## src/rtl/axis_window_expander_if.sv

```systemverilog
// AXI4-Stream bundle shared by the word input and the beat output of the
// window expander.
//   tdata  : payload
//   tvalid : source has a transfer pending
//   tready : sink can accept a transfer this cycle
//   tlast  : final beat of a window (driven on the output side only)
// The master modport belongs to the side that drives the data. The slave
// modport belongs to the side that consumes it.
interface axis_window_expander_if #(
  parameter int unsigned DATA_WIDTH = 128
) ();
  logic [DATA_WIDTH-1:0] tdata;
  logic                  tvalid;
  logic                  tready;
  logic                  tlast;

  modport master (output tdata, output tvalid, output tlast, input tready);
  modport slave  (input tdata, input tvalid, input tlast, output tready);
endinterface

```

## src/rtl/axis_window_expander.sv

```systemverilog
// Window expander. It takes one wide AXI4-Stream word and replays it as a
// window of N beats. Only beat 0 carries the low FLAG_WIDTH flag bits. Later
// beats carry those bits as zero, so OR-accumulating the window downstream
// rebuilds the original word.
//   aclk, aresetn : clock (rising edge) and asynchronous active-low reset
//   cfg           : window length. N = (cfg == 0) ? 1 : cfg. Sampled only
//                   when a word is accepted.
//   s_axis        : word input (tdata/tvalid in, tready out)
//   m_axis        : beat output (tdata/tvalid/tlast out, tready in)
module axis_window_expander #(
  parameter int unsigned AXIS_TDATA_WIDTH = 128,
  parameter int unsigned FLAG_WIDTH       = 66,
  parameter int unsigned CFG_WIDTH        = 8
) (
  input  logic                  aclk,
  input  logic                  aresetn,
  input  logic [CFG_WIDTH-1:0]  cfg,
  axis_window_expander_if.slave  s_axis,
  axis_window_expander_if.master m_axis
);

  // Clears the flag field. A shift by the full width yields 0, so the mask
  // still covers FLAG_WIDTH == AXIS_TDATA_WIDTH.
  localparam logic [AXIS_TDATA_WIDTH-1:0] KEEP_MASK =
    {AXIS_TDATA_WIDTH{1'b1}} << FLAG_WIDTH;

  typedef enum logic {
    S_IDLE,
    S_EMIT
  } state_t;

  state_t                      state_q;
  logic [AXIS_TDATA_WIDTH-1:0] hold_q;
  logic [AXIS_TDATA_WIDTH-1:0] data_q;
  logic [CFG_WIDTH-1:0]        cnt_q;
  logic [CFG_WIDTH-1:0]        len_m1_q;
  logic                        valid_q;
  logic                        last_q;

  logic [CFG_WIDTH-1:0]        n_cfg;
  logic                        at_last;
  logic                        s_ready;
  logic                        s_fire;
  logic                        m_fire;

  always_comb begin
    n_cfg   = (cfg == '0) ? CFG_WIDTH'(1) : cfg;
    at_last = (cnt_q == len_m1_q);
    // In EMIT a new word is accepted only together with the final beat,
    // so consecutive windows have no idle cycle between them.
    s_ready = (state_q == S_IDLE) || (m_axis.tready && at_last);
    s_fire  = s_axis.tvalid && s_ready;
    m_fire  = valid_q && m_axis.tready;
  end

  assign s_axis.tready = s_ready;
  assign m_axis.tdata  = data_q;
  assign m_axis.tvalid = valid_q;
  assign m_axis.tlast  = last_q;

  // The output beat is registered and loaded one step ahead. When the
  // counter advances, data_q and last_q take the values for the next beat,
  // so the outputs stay fixed while the sink stalls.
  always_ff @(posedge aclk or negedge aresetn) begin
    if (!aresetn) begin
      state_q  <= S_IDLE;
      hold_q   <= '0;
      data_q   <= '0;
      cnt_q    <= '0;
      len_m1_q <= '0;
      valid_q  <= 1'b0;
      last_q   <= 1'b0;
    end else begin
      case (state_q)
        S_IDLE: begin
          if (s_fire) begin
            hold_q   <= s_axis.tdata;
            data_q   <= s_axis.tdata;
            cnt_q    <= '0;
            len_m1_q <= n_cfg - CFG_WIDTH'(1);
            valid_q  <= 1'b1;
            last_q   <= (n_cfg == CFG_WIDTH'(1));
            state_q  <= S_EMIT;
          end
        end
        S_EMIT: begin
          if (s_fire) begin
            hold_q   <= s_axis.tdata;
            data_q   <= s_axis.tdata;
            cnt_q    <= '0;
            len_m1_q <= n_cfg - CFG_WIDTH'(1);
            valid_q  <= 1'b1;
            last_q   <= (n_cfg == CFG_WIDTH'(1));
          end else if (m_fire) begin
            if (at_last) begin
              valid_q <= 1'b0;
              last_q  <= 1'b0;
              state_q <= S_IDLE;
            end else begin
              cnt_q  <= cnt_q + CFG_WIDTH'(1);
              data_q <= hold_q & KEEP_MASK;
              last_q <= ((cnt_q + CFG_WIDTH'(1)) == len_m1_q);
            end
          end
        end
        default: state_q <= S_IDLE;
      endcase
    end
  end

endmodule

```

## src/flat_wrapper.sv

```systemverilog
// flat-port wrapper written by rule: the top's interface ports become plain ports
module axis_window_expander_flat 
#(
  parameter int unsigned AXIS_TDATA_WIDTH = 128,
  parameter int unsigned FLAG_WIDTH       = 66,
  parameter int unsigned CFG_WIDTH        = 8
)
  (aclk, aresetn, cfg, s_axis_tdata, s_axis_tvalid, s_axis_tlast, s_axis_tready, m_axis_tdata, m_axis_tvalid, m_axis_tlast, m_axis_tready);
  axis_window_expander_if #(.DATA_WIDTH((128))) s_axis_i ();
  axis_window_expander_if #(.DATA_WIDTH((128))) m_axis_i ();
  input  logic aclk;
  input  logic aresetn;
  input  logic [CFG_WIDTH-1:0] cfg;
  input wire logic [$bits(s_axis_i.tdata)-1:0] s_axis_tdata;
  input wire logic [$bits(s_axis_i.tvalid)-1:0] s_axis_tvalid;
  input wire logic [$bits(s_axis_i.tlast)-1:0] s_axis_tlast;
  output wire logic [$bits(s_axis_i.tready)-1:0] s_axis_tready;
  output wire logic [$bits(m_axis_i.tdata)-1:0] m_axis_tdata;
  output wire logic [$bits(m_axis_i.tvalid)-1:0] m_axis_tvalid;
  output wire logic [$bits(m_axis_i.tlast)-1:0] m_axis_tlast;
  input wire logic [$bits(m_axis_i.tready)-1:0] m_axis_tready;
  assign s_axis_i.tdata = s_axis_tdata;
  assign s_axis_i.tvalid = s_axis_tvalid;
  assign s_axis_i.tlast = s_axis_tlast;
  assign s_axis_tready = s_axis_i.tready;
  assign m_axis_tdata = m_axis_i.tdata;
  assign m_axis_tvalid = m_axis_i.tvalid;
  assign m_axis_tlast = m_axis_i.tlast;
  assign m_axis_i.tready = m_axis_tready;
  axis_window_expander #(.AXIS_TDATA_WIDTH(AXIS_TDATA_WIDTH), .FLAG_WIDTH(FLAG_WIDTH), .CFG_WIDTH(CFG_WIDTH)) u_core (.aclk(aclk), .aresetn(aresetn), .cfg(cfg), .s_axis(s_axis_i), .m_axis(m_axis_i));
endmodule
```

## config.mk

```make
export PLATFORM = asap7
export DESIGN_NAME = axis_window_expander_flat
export DESIGN_NICKNAME = d
export VERILOG_FILES = /design/src/rtl/axis_window_expander_if.sv /design/src/rtl/axis_window_expander.sv /design/src/flat_wrapper.sv
export SDC_FILE = /design/constraint.sdc
export NUM_CORES = 1
export LEC_CHECK = 0
export BUFFER_PORTS_ARGS = -buffer_cell BUFx2_ASAP7_75t_R
export CAP_MARGIN = 0
export CORE_UTILIZATION = 53
export CORNER = TC
export CTS_CLUSTER_DIAMETER = 10
export DETAILED_ROUTE_END_ITERATION = 16
export PLACE_DENSITY = 0.81
export SLEW_MARGIN = 20
export SYNTH_ARGS = -nofsm -noshare
export SYNTH_HDL_FRONTEND = slang
export SYNTH_SLANG_ARGS = --single-unit
```

## constraint.sdc

```tcl
# times in ps, capacitances in fF
create_clock -name aclk -period 605 [get_ports aclk]
set_input_delay 60.5 -clock aclk [delete_from_list [all_inputs] [get_ports aclk]]
set_output_delay 60.5 -clock aclk [all_outputs]
set_load 1 [all_outputs]
```

; Word-level counts from Yosys, hierarchy flattened
; Cells that the tools add are included.
[classes]
n_shift = 0
n_addsub = 2
reduce_logical = 8
mux = 27
n_div = 0
bitwise_logic = 1
magnitude_cmp = 0
eq_ne = 7
multipliers = 0
[op_table]
columns = op, count
row1 = 128-bit two-way mux, 4
row2 = 128-bit case mux with 2 select lines, 1
row3 = 8-bit two-way mux, 6
row4 = 8-bit equality test, 2
row5 = 8-bit case mux with 2 select lines, 1
row6 = 1-bit two-way mux, 12
row7 = "3-bit inequality test, second input constant", 3
row8 = "8-bit by 1-bit adder with 8-bit output, second input constant", 1
row9 = "8-bit by 1-bit equality test with 1-bit output, second input constant", 1
row10 = 8-bit zero test, 1
row11 = "8-bit by 1-bit subtractor with 8-bit output, second input constant", 1
row12 = 1-bit case mux with 2 select lines, 3
row13 = 3-bit AND reduction, 2
row14 = 1-bit logical AND, 3
row15 = "2-bit by 1-bit inequality test with 1-bit output, second input constant", 1
row16 = 2-bit AND reduction, 1
row17 = 1-bit logical OR, 1
row18 = 1-bit inverter, 1
[totals]
inputBits = 141
latch_bits = 0
elab_cells = 52
out_inout_bits = 131
mem_bits_ro = 0
ram_bits = 0
register_bits = 275
memories = 0

; Logic depth before layout (Yosys ltp)
; Gate-level depths: netlist (run 1).
[logic_depth]
word_depth = 6
mapped_depth = 10
mapped_depth_nobuf = 6

; Least setup slack after synthesis (run 1)
; No wires, ideal clock.
[synth_timing]
path_type = register to register
start = register u_core.cnt_q[0]
end = register u_core.data_q[118], in the netlist u_core.m_axis.tdata[118]
arrival_ps = 296.3
path_buffers = 3
t_required_ps = 576.5
setup_slack_ps = 280.2
period_less_slack_ps = 324.8
path_stages_with_launch = 9
setup_time_ps = 28.5
path_cell_list = DFFASRHQNx1 > XNOR2x2 > AND4x1 > AO32x1 > BUFx6f > NOR2x2 > BUFx12f > BUFx4f > AOI221x1
[synth_between]
elab_chain_cells = 6
[synth_rtl]
columns = element, line
row1 = from (decl), axis_window_expander.sv:35  ; logic [CFG_WIDTH-1:0] cnt_q;
row2 = from (signal assigned), axis_window_expander.sv:100  ; cnt_q <= cnt_q + CFG_WIDTH'(1);
row3 = 8-bit equality test (*), axis_window_expander.sv:48  ; at_last = (cnt_q == len_m1_q);
row4 = 1-bit logical AND, axis_window_expander.sv:51  ; s_ready = (state_q == S_IDLE) || (m_axis.tready && at_last);
row5 = 1-bit logical OR, axis_window_expander.sv:51
row6 = 1-bit logical AND, axis_window_expander.sv:52  ; s_fire = s_axis.tvalid && s_ready;
row7 = 3-bit inequality test (no line) (tied with other cells), n/a
row8 = 3-bit AND reduction (no line) / 128-bit case mux with 2 select lines (equally long branches), n/a
row9 = to (signal assigned), axis_window_expander.sv:78  ; data_q <= s_axis.tdata;
row10 = to (signal assigned), axis_window_expander.sv:89  ; data_q <= s_axis.tdata;
row11 = to (signal assigned), axis_window_expander.sv:101  ; data_q <= hold_q & KEEP_MASK;
row12 = to (decl), axis_window_expander.sv:34  ; logic [AXIS_TDATA_WIDTH-1:0] data_q;
; Every way passes the cells marked *; elsewhere a longest branch is shown, timed or not.
; A chain may end at the register's enable or synchronous reset.

; Final worst setup path (run 1)
[layout_timing]
start = register u_core.cnt_q[2]
end = output port s_axis_tready
[layout_between]
elab_chain_cells = 3
[layout_rtl]
columns = element, line
row1 = 8-bit equality test, axis_window_expander.sv:48
row2 = 1-bit logical AND, axis_window_expander.sv:51
row3 = 1-bit logical OR, axis_window_expander.sv:51
row4 = to (decl), flat_wrapper.sv:17  ; output wire logic [$bits(s_axis_i.tready)-1:0] s_axis_tready;
; Every way passes these cells.

==> impl_results.md, run 1 <==
* Status: completed
* Max Freq at 2230 MHz
* Worst min-delay path category: primary input to flop
* GP Congestion at 0.582
* DR vias at roughly 10000
* CP Launch Type: flop
* Register area share after synthesis at 0.598
* # IOs at 272
* Net Sw Frac at 0.277
* Adder-cell share of the synthesized area at 0
* Worst Path Required at approximately 540 ps
* Slew Limit Fails at 0
* Cell area after synthesis at about 130 um2
* CTS resizes at 0
* P_int at roughly 0.00044 W
* Global route hottest layer: M2
* Synthesis-to-finish area growth at 33.8%
* Main synth FF type: DFFASRHQNx1
* Clock-pin slew on the worst setup and hold paths at 17 ps
* Global Route M2 Usage at 0.246
* Clock skew at 5.85 ps
* Relative slew slack at 0.323
* Core Area at 247 um2
* #FFs+latches synth at between 200 and 250
* Area after DPL at 161 um2
* Initial DRC count at around 350
* Largest family of logic cells by synthesized area: compound AO/OA/AOI/OAI gates
* Switch Pwr at ~0.00017 W
* # DRC at 0
* RSZ-0062 raised after global routing: no
* Worst Max-Slew Pin Slew at ~220 ps
* Leading area contributor after synthesis: DFFASRHQNx1
* Syn avg cell area at 0.163 um2
* Worst setup EP type: output pin
* Die ar. at 317 um2
* Pin count of the biggest net entering global routing at 108
* Antenna Nets Post-Route at 0
* DP Wirelength at 1.95 mm
* Design Area, Final at about 180 um2
* Nets at 1552
* Final cell count without fillers at 1543
* Yosys warning count at 1
* Final min period at 449 ps
* GR Layer Usage M3 at 0.225
* WP data arrival at 388 ps
* Post-synth ARST share at 1.00
* Compound-gate portion of the synthesized area at 0.206
* CTS Buf Count at 24
* Simple-Gate Fraction of Synth Area at 0.0768
* WL M4 at 558 um
* GRT Overall Usage at 0.113
* Dpl cells at 1366
* Yosys top cell area share at 0.598
* Layout cell share with drive strength beyond 1 at 0.385
* Root Buffer: BUFx4
* Max IR drop VDD at 0.00198 V
* First-pass DRT Iterations at 4
* Syn Inst Count at 815
* Total Power at 0.000609 W
* Initial Util at 0.537
* Worst Setup Path Type: flop to output pin
* PD cells at approximately 3400 nW/um2
* Num rows at 58
* TritonCTS sink count at roughly 210
* Vias per cell at ~6.8
* Clk Latency, worst-skew pair at 95 ps
* DRT M2 WL at 922 um
* Leakage at 135 nW
* WL M3 at 1.56 mm
* Number of diodes at 0
* PortBufs at 270
* Combinational Power Share at 0.093
* Total Wirelength at 3.19 mm
* Number of max-cap violations at 0
* Bufs on Longest Clock Path at 3
* Final Setup Violations at 0
* Sequential share of power at 0.391
* Hold Fails Final Rpt at 0
* Setup TNS at 0 ps
* H-Tree Depth at 1
* Synth cell types at 36
* CTS tree: built
* Clock Power Share at 0.515
* M4 GRT Util at 0.0534
* XOR/XNOR Fraction of Synth Area at 0.0170
* Die span in y at 17.8 um
* Worst Path Max Fanout at 34
* Avg WL per Cell at 2.06 um
* Final worst-path cycle share at 0.742
* Overflow after GRT at 0
* Vias in the first global route at 9707
* Largest cells by area after synthesis: DFFASRHQNx1 (60%), INVx1 (6.5%), AO32x1 (5.9%), AO221x1 (5.7%), AO21x1 (4.1%)
* First-pass GRT wire length at approximately 4.8 mm
* Die span in x at 17.8 um
what timing repair did:
action,4_1_cts,5_1_grt
setup buffers,0,0
hold buffers,78,55
hold endpoints to repair,90,57
cell usage in the layout (no fill, tap or decap), types with 10 or more instances in the layout:
master / n
NOR2x1: 16
INVx1: 196
BUFx8: 25
BUFx2: 415
AOI221x1: 10
AO21x1: 62
TIEHIx1: 209
AND2x2: 55
AO32x1: 66
AO221x1: 52
DFFASRHQNx1: 209
XNOR2x2: 11
AND3x1: 10
AOI21x1: 16
per-layer routing:
layer / part of all wire / vias up
M1: - / 3723
M2: 0.29 / 5474
M3: 0.49 / 1101
M4: 0.18 / 188
M5: 0.046 / 0
M6: 0 / 0
M7: 0 / -
critical path: stages (launching register included):
cell and delay, ps:
DFFASRHQNx1 88, XNOR2x1 38, AND4x2 53, AO31x2 67, BUFx2 39
stage by stage:
step / utilization / hold slack, ps / worst slack (ps)
5_1_grt: 0.718 / -0.713 / 139
6_report: 0.718 / 5.52 / 156
4_1_cts: 0.699 / 0.0430 / 157
2_1_floorplan: - / 39.3 / 280
3_3_place_gp: 0.652 / 59.5 / 214
3_5_place_dp: 0.652 / 60.2 / 208
registers in the layout (all words and copies together), names as in the netlist:
name	count
u_core.cnt_q	8
u_core.hold_q	62
u_core.len_m1_q	8
u_core.m_axis.tdata	128
u_core.m_axis.tlast	1
u_core.m_axis.tvalid	1
u_core.state_q	1
layout make-up:
class                      instances  area [um2]
sequential                       209        79.2
fill                            1054        69.6
multi-input combinational        355        39.8
timing repair buffer             416        31.4
tie                              209        9.14
inverter                         196        8.57
clock buffer                      42        5.83
tap                              116        3.38
cells in the mapped netlist (5+ instances only):
library cell  count
DFFASRHQNx1     209
INVx1           196
AO32x1           67
AO21x1           62
AND2x2           55
AO221x1          52
BUFx2            37
AOI21x1          16
NOR2x1           16
XNOR2x2          11
AND3x1           10
AOI221x1         10
BUFx6f           10
OR3x1             9
NAND2x1           8
OA21x2            7
BUFx3             5
OA211x2           5
OR2x2             5
cells by family after synthesis:
family                    after synthesis
and+or+nand+nor                       113
buffers and inverters                 250
DFF                                   209
AOI/OAI and AO/OA                     228
other                                   1
xor gates and xnor gates               14
final timing paths:
kind | from | to | slack (ps) | cells past startpoint
max in group asynchronous | aresetn | u_core.m_axis.tdata[56] | 411 | 7
worst max register to register | u_core.cnt_q[2] | u_core.len_m1_q[0] | 207 | 7
worst min register to register | u_core.hold_q[122] | u_core.hold_q[122] | 60 | 1
min in group asynchronous | aresetn | u_core.m_axis.tdata[38] | 24 | 5
worst max-delay path | u_core.cnt_q[2] | s_axis_tready | 156 | 4
worst min-delay path | s_axis_tdata[42] | u_core.m_axis.tdata[42] | 6 | 3
power groups by stage:
| stage | Clock, W | Combinational, W | Sequential, W |
|---|---|---|---|
| 5_1_grt | 0.000329 | 0.0000600 | 0.000238 |
| 2_1_floorplan | 0 | 0.0000148 | 0.000244 |
| 3_5_place_dp | 0 | 0.0000387 | 0.000244 |
| 6_report | 0.000314 | 0.0000569 | 0.000238 |
| 4_1_cts | 0.000315 | 0.0000475 | 0.000238 |
| 3_3_place_gp | 0 | 0.0000385 | 0.000244 |
No activity file was read; power rests on OpenSTA's default activity.
==> run 2: changes to the inputs <==
--- a/config.mk
+++ b/config.mk
@@ -7,11 +7,11 @@
 export LEC_CHECK = 0
 export BUFFER_PORTS_ARGS = -buffer_cell BUFx2_ASAP7_75t_R
 export CAP_MARGIN = 0
-export CORE_UTILIZATION = 53
+export CORE_UTILIZATION = 49
 export CORNER = TC
 export CTS_CLUSTER_DIAMETER = 10
 export DETAILED_ROUTE_END_ITERATION = 16
-export PLACE_DENSITY = 0.81
+export PLACE_DENSITY = 0.78
 export SLEW_MARGIN = 20
 export SYNTH_ARGS = -nofsm -noshare
 export SYNTH_HDL_FRONTEND = slang
==> constraint.sdc (replaced) <==
# times in ps, capacitances in fF
create_clock -name aclk -period 360 [get_ports aclk]
set_input_delay 36 -clock aclk [delete_from_list [all_inputs] [get_ports aclk]]
set_output_delay 36 -clock aclk [all_outputs]
set_load 1 [all_outputs]
==> run 2 against run 1 <==
  * The flow now finishes with violations (setup timing)
  * Worst hold slack worse by 1.7 ps
  * Critical path depth is 4 higher
  * Power increased by 75%
  * Die area rose by 7.2%
  * Via count increased by 15%
  * Clock power is 73% higher
  * Clock skew is 1.3 ps higher
  * Largest cell class unchanged
  * Largest power group unchanged
==> impl_results.md, run 2 (synthesis results as in run 1) <==
* Bufs on Longest Clock Path at 3
* Layout cell share with drive strength beyond 1 at 0.474
* Multi-input gate area at 39.8 um2
* Final cell count without fillers at between 1500 and 2000
* Buffer and inverter count on the worst path at 3
* Clk Latency, worst-skew pair at approximately 95 ps
* Register area at 79.2 um2
* RSZ-0062 raised after global routing: yes
* Die span in x at 18.4 um
* Failing checks: setup timing
* # IOs at 272
* Worst setup EP type: flop
* Worst Path Max Fanout at 87
* Synthesis-to-finish area growth at 47.7%
* Worst Setup Path Type: flop to flop
* Final min period at slightly below 400 ps
* DP Wirelength at 2.00 mm
* Crit-path leading delay family: compound AO/OA/AOI/OAI gates
* Number of diodes at 0
* Final worst-path cycle share at 1.07
* Worst min-delay path category: primary input to flop
* Commonest non-fill, non-tap cell in the layout: BUFx2
* Max Freq at between 2000 and 3000 MHz
* H-Tree Depth at 1
* Clock Power Share at 0.510
* Overflow after GRT at 0
* Sequential share of power at 0.375
* WL M4 at 623 um
* Die span in y at roughly 18 um
* Total Power at 0.00107 W
* Crit-path max cell delay at roughly 74 ps
* First-pass DRT Iterations at 4
* CTS Buf Count at 25
* Combinational Power Share at 0.115
* Fin Hold WS at 3.84 ps
* Number of fill cells at between 1000 and 1500
* Vias in the first global route at 10662
* Critical path's slowest cell: DFFASRHQNx1
* Final core occ at 0.736
* GP Congestion at 0.551
* Pin count of the biggest net entering global routing at 88
* Status: finished, violations left
* Clock skew at 7.14 ps
* WP data arrival at 473 ps
* Worst path cell trace: XNOR2x2, AND4x2, BUFx3, AO32x2, NOR2x2, BUFx12f, AO32x1, BUFx2
* Switch Pwr at 0.000303 W
* First-pass GRT wire length at about 5.6 mm
* Dpl cells at 1377
* DR vias at 12046
* Avg WL per Cell at between 2 and 2.5 um
* Leakage at 161 nW
* # DRC at 0
* Worst Max-Slew Pin Slew at 162 ps
* Initial DRC count at 477
* Relative slew slack at 0.494
* Final worst slack at -25.7 ps
* PortBufs at 270
* Initial Util at 0.499
* Max IR drop VDD at 0.00462 V
* Root Buffer: BUFx4
* Antenna Nets Post-Route at 0
* TritonCTS sink count at 209
* P_int at 0.000764 W
* Final Setup Violations at 49
* Worst Path Required at 447 ps
* Most frequent cells in the layout: BUFx2 (628), DFFASRHQNx1 (209), TIEHIx1 (209), INVx1 (196), AO32x1 (66)
* Design Area, Final at 196 um2
* PD cells at 5450 nW/um2
* Hold Fails Final Rpt at 0
* Num rows at 60
* Clock-pin slew on the worst setup and hold paths at 16 ps
* Die ar. at 340 um2
* Number of max-cap violations at 0
* Area after DPL at 162 um2
* Largest register FFs at 128
* Total Wirelength at around 3.7 mm
* DRT M2 WL at 1.07 mm
* CP Launch Type: flop
* Nets at 1793
* Vias per cell at 6.74
* Core Area at 266 um2
* WL M3 at 1.86 mm
* CTS tree: built
* GRT Overall Usage at 0.124
* Net Sw Frac at 0.284
* Slew Limit Fails at 0
run 2: changes by cell type in the layout (fill, tap and decap cells not counted), moves of 2 or more:
cell,delta
BUFx10,+2
BUFx2,+213
BUFx24,-2
BUFx3,+17
BUFx6f,+3
BUFx8,+3
run 2: final timing paths:
path | cells after the start | end | slack, ps | startpoint
hold reg to reg | 1 | u_core.hold_q[123] | 60 | u_core.hold_q[123]
max in group asynchronous | 5 | u_core.m_axis.tdata[0] | 292 | aresetn
hold / removal | 5 | u_core.m_axis.tdata[118] | 4 | s_axis_tdata[118]
setup / recovery | 8 | u_core.m_axis.tdata[12] | -26 | u_core.cnt_q[4]
min in group asynchronous | 5 | u_core.m_axis.tdata[77] | 16 | aresetn
setup reg to reg | 8 | u_core.m_axis.tdata[12] | -26 | u_core.cnt_q[4]
run 2: power groups by stage:
stage                     combinational, W  clock [W]  sequential, W
after floorplan                  0.0000249          0       0.000410
after global placement           0.0000665          0       0.000410
after detailed placement         0.0000668          0       0.000410
after CTS                         0.000106   0.000542       0.000400
after global routing              0.000129   0.000569       0.000399
final                             0.000123   0.000544       0.000400
run 2: layout make-up:
class,count,area share
tie cells,209,0.0467
well taps,120,0.0179
clock buffers,40,0.0297
clock inverters,2,0.000968
repair buffers,656,0.253
inverters,196,0.0438
flip-flops and latches,209,0.405
multi-input cells,355,0.203
run 2: routing by layer:
layer / GRT usage / vias to the layer above
M4: 0.0536 / 202
M1: - / 4204
M3: 0.253 / 1300
M7: 0 / -
M2: 0.271 / 6338
M5: 0.0368 / 2
M6: 0 / 0
run 2: worst min-delay path: cells and delay by family:
kind	cells	cell delay (ps)
buffers and inverters	3	49
AND/OR/NAND/NOR	1	13
AO/OA/AOI/OAI	1	13
run 2: per-stage QoR:
step / setup TNS [ps] / setup slack [ps]
4_1_cts: 0 / 4.29
3_3_place_gp: 0 / 27.9
3_5_place_dp: 0 / 26.1
5_1_grt: -246 / -12.1
2_1_floorplan: 0 / 35.2
6_report: -621 / -25.7
run 2: timing repair:
| action | 4_1_cts | 5_1_grt |
|---|---|---|
| hold endpoints to repair | 261 | 61 |
| pin swaps | 3 | 2 |
| gates cloned | 2 | 0 |
| endpoints found under the setup margin | 1 | 115 |
| setup buffers | 8 | 8 |
| hold buffers | 287 | 63 |
==> run 3: changes to the inputs <==
--- a/config.mk
+++ b/config.mk
@@ -11,7 +11,9 @@
 export CORNER = TC
 export CTS_CLUSTER_DIAMETER = 10
 export DETAILED_ROUTE_END_ITERATION = 16
+export GPL_TIMING_DRIVEN = 0
 export PLACE_DENSITY = 0.78
+export RECOVER_POWER = 100
 export SLEW_MARGIN = 20
 export SYNTH_ARGS = -nofsm -noshare
 export SYNTH_HDL_FRONTEND = slang
==> run 3 against run 2 <==
  * The flow finishes with violations (slew limit)
  * Worst hold slack better by 2.0 ps
  * Design area up 1.5%
  * Sequential share of layout area shrank 0.61 points
  * Via count is 3.3% higher
  * Die area unchanged
  * Global-route usage up 0.25 points
  * Clock skew increased by 0.55 ps
  * Critical endpoint is now u_core.m_axis.tdata[17]
  * Largest cell class unchanged
==> impl_results.md, run 3 (synthesis results as in run 1) <==
* Final worst-path cycle share at 0.986
* Die ar. at 340 um2
* Worst Setup Path Type: flop to flop
* Slew Limit Fails at 154
* # DRC at 0
* Worst min-delay path category: primary input to flop
* Hold Fails Final Rpt at 0
* GP Congestion at 0.580
* TritonCTS sink count at 209
* # IOs at 272
* Commonest non-fill, non-tap cell in the layout: BUFx2
* Dpl cells at 1414
* Crit-path max cell delay at 59 ps
* Setup TNS at 0 ps
* WP data arrival at 444 ps
* Final cell count without fillers at 1826
* R2R Path End: u_core.m_axis.tdata[17]
* Worst path cell trace: BUFx6f, XNOR2x1, AND4x2, BUFx3, AO32x1, BUFx6f, NOR2x2, BUFx3, AO32x1, BUFx2
* Root Buffer: BUFx4
* CTS Buf Count at 25
* Relative slew slack at -0.172
* Avg WL per Cell at 2.25 um
* Max IR drop VDD at approximately 0.0036 V
* Final Setup Violations at 0
* Critical path endpoint: u_core.m_axis.tdata[17]
* DR vias at 12447
* Pin count of the biggest net entering global routing at 82
* First-pass GRT wire length at ~5.7 mm
* Clock skew at 7.69 ps
* GRT Overall Usage at 0.127
* Num rows at 60
* Total Power at 0.00111 W
* Vias per cell at 6.82
* Number of max-cap violations at 0
* Number of diodes at 0
* Bufs on Longest Clock Path at 3
* Total Wirelength at 4.11 mm
* Core Area at 266 um2
* Clock-pin slew on the worst setup and hold paths at 16 ps
* Largest register FFs at between 100 and 150
* Die span in x at 18.4 um
* R2R setup slack at between 4 and 5 ps
* Status: finished, violations left
* Worst Path Required at between 400 and 500 ps
* Most frequent cells in the layout: BUFx2 (666), DFFASRHQNx1 (209), TIEHIx1 (209), INVx1 (196), AO32x1 (67)
* Reg2Reg Launch Point: u_core.cnt_q[2]
* Nets at 1830
* Crit path launch: u_core.cnt_q[2]
* DP Wirelength at 2.21 mm
* Initial Util at 0.499
* CTS tree: built
* Synthesis-to-finish area growth at 49.9%
* PortBufs at about 270
* Worst Path Max Fanout at 10
* Final core occ at 0.747
* Worst Max-Slew Pin Slew at 375 ps
* Critical path's slowest cell: DFFASRHQNx1
* Leakage at 164 nW
* Layout cell share with drive strength beyond 1 at 0.486
* Worst setup EP type: flop
* Max Freq at 2820 MHz
* CP Launch Type: flop
* FF-to-FF path depth at 10
* Overflow after GRT at 0
* Final min period at 355 ps
* Initial DRC count at about 310
* Vias in the first global route at between 10000 and 15000
* Die span in y at ~18 um
* PD cells at 5590 nW/um2
* H-Tree Depth at 1
* First-pass DRT Iterations at 4
* Antenna Nets Post-Route at 0
* Failing checks: slew limit
* Clk Latency, worst-skew pair at approximately 96 ps
==> run 3: worst max-delay path: cells and delay by family, from the launching register on <==
family	cells	cell delay (ps)
xor+xnor	1	27
simple gates	2	64
buf+inv	5	127
compound gates	2	66
flops	1	59
==> run 3: stage by stage <==
stage	hold slack, ps	area [um2]	setup slack (ps)
final	5.87	199	4.89
after global routing	0.258	199	-0.0307
after CTS	-21.6	195	4.10
after detailed placement	50.6	166	-5.80
after global placement	59.4	165	-58.0
after floorplan	14.8	142	35.2
==> run 3: worst min path at each step <==
stage                        from                        to  slack [ps]  depth (start not counted)
2_1_floorplan             aresetn           u_core.cnt_q[0]          15                          0
3_3_place_gp   u_core.hold_q[125]        u_core.hold_q[125]          59                          1
3_5_place_dp              aresetn   u_core.m_axis.tdata[33]          51                          1
4_1_cts          s_axis_tdata[86]         u_core.hold_q[86]         -22                          3
5_1_grt         s_axis_tdata[126]  u_core.m_axis.tdata[126]         0.3                          5
6_report            m_axis_tready      u_core.m_axis.tvalid           6                          4
==> run 3: cell type report <==
cell class              count  area (um2)
inverters                 196        8.57
fillers                  1076        67.2
plain buffers              53        5.07
multi-input cells         355        39.8
tie cells                 209        9.14
repair buffers            640        46.9
flip-flops and latches    209        79.2
well taps                 120        3.50
clock buffers              43        6.44
clock inverters             1      0.0729
==> run 3: where the power goes <==
| part | internal, W | total (W) | switching (W) | leakage, nW |
|---|---|---|---|---|
| Sequential | 0.000400 | 0.000400 | 0.000000261 | 31.2 |
| Combinational | 0.0000674 | 0.000131 | 0.0000632 | 124 |
| Clock | 0.000333 | 0.000580 | 0.000247 | 8.59 |
==> run 3: routing by layer <==
layer	wire (um)	GRT usage	vias up
M2	1130	0.275	6449
M3	2100	0.261	1465
M1	-	-	4281
M6	1	0	0
M7	0	0	-
M5	225	0.0402	2
M4	652	0.0497	250
==> run 3: what timing repair did <==
action,4_1_cts,5_1_grt
pin swaps,3,0
setup buffers,11,6
hold buffers,295,55
hold endpoints to repair,261,52
endpoints found under the setup margin,13,55
gates resized for setup,5,7
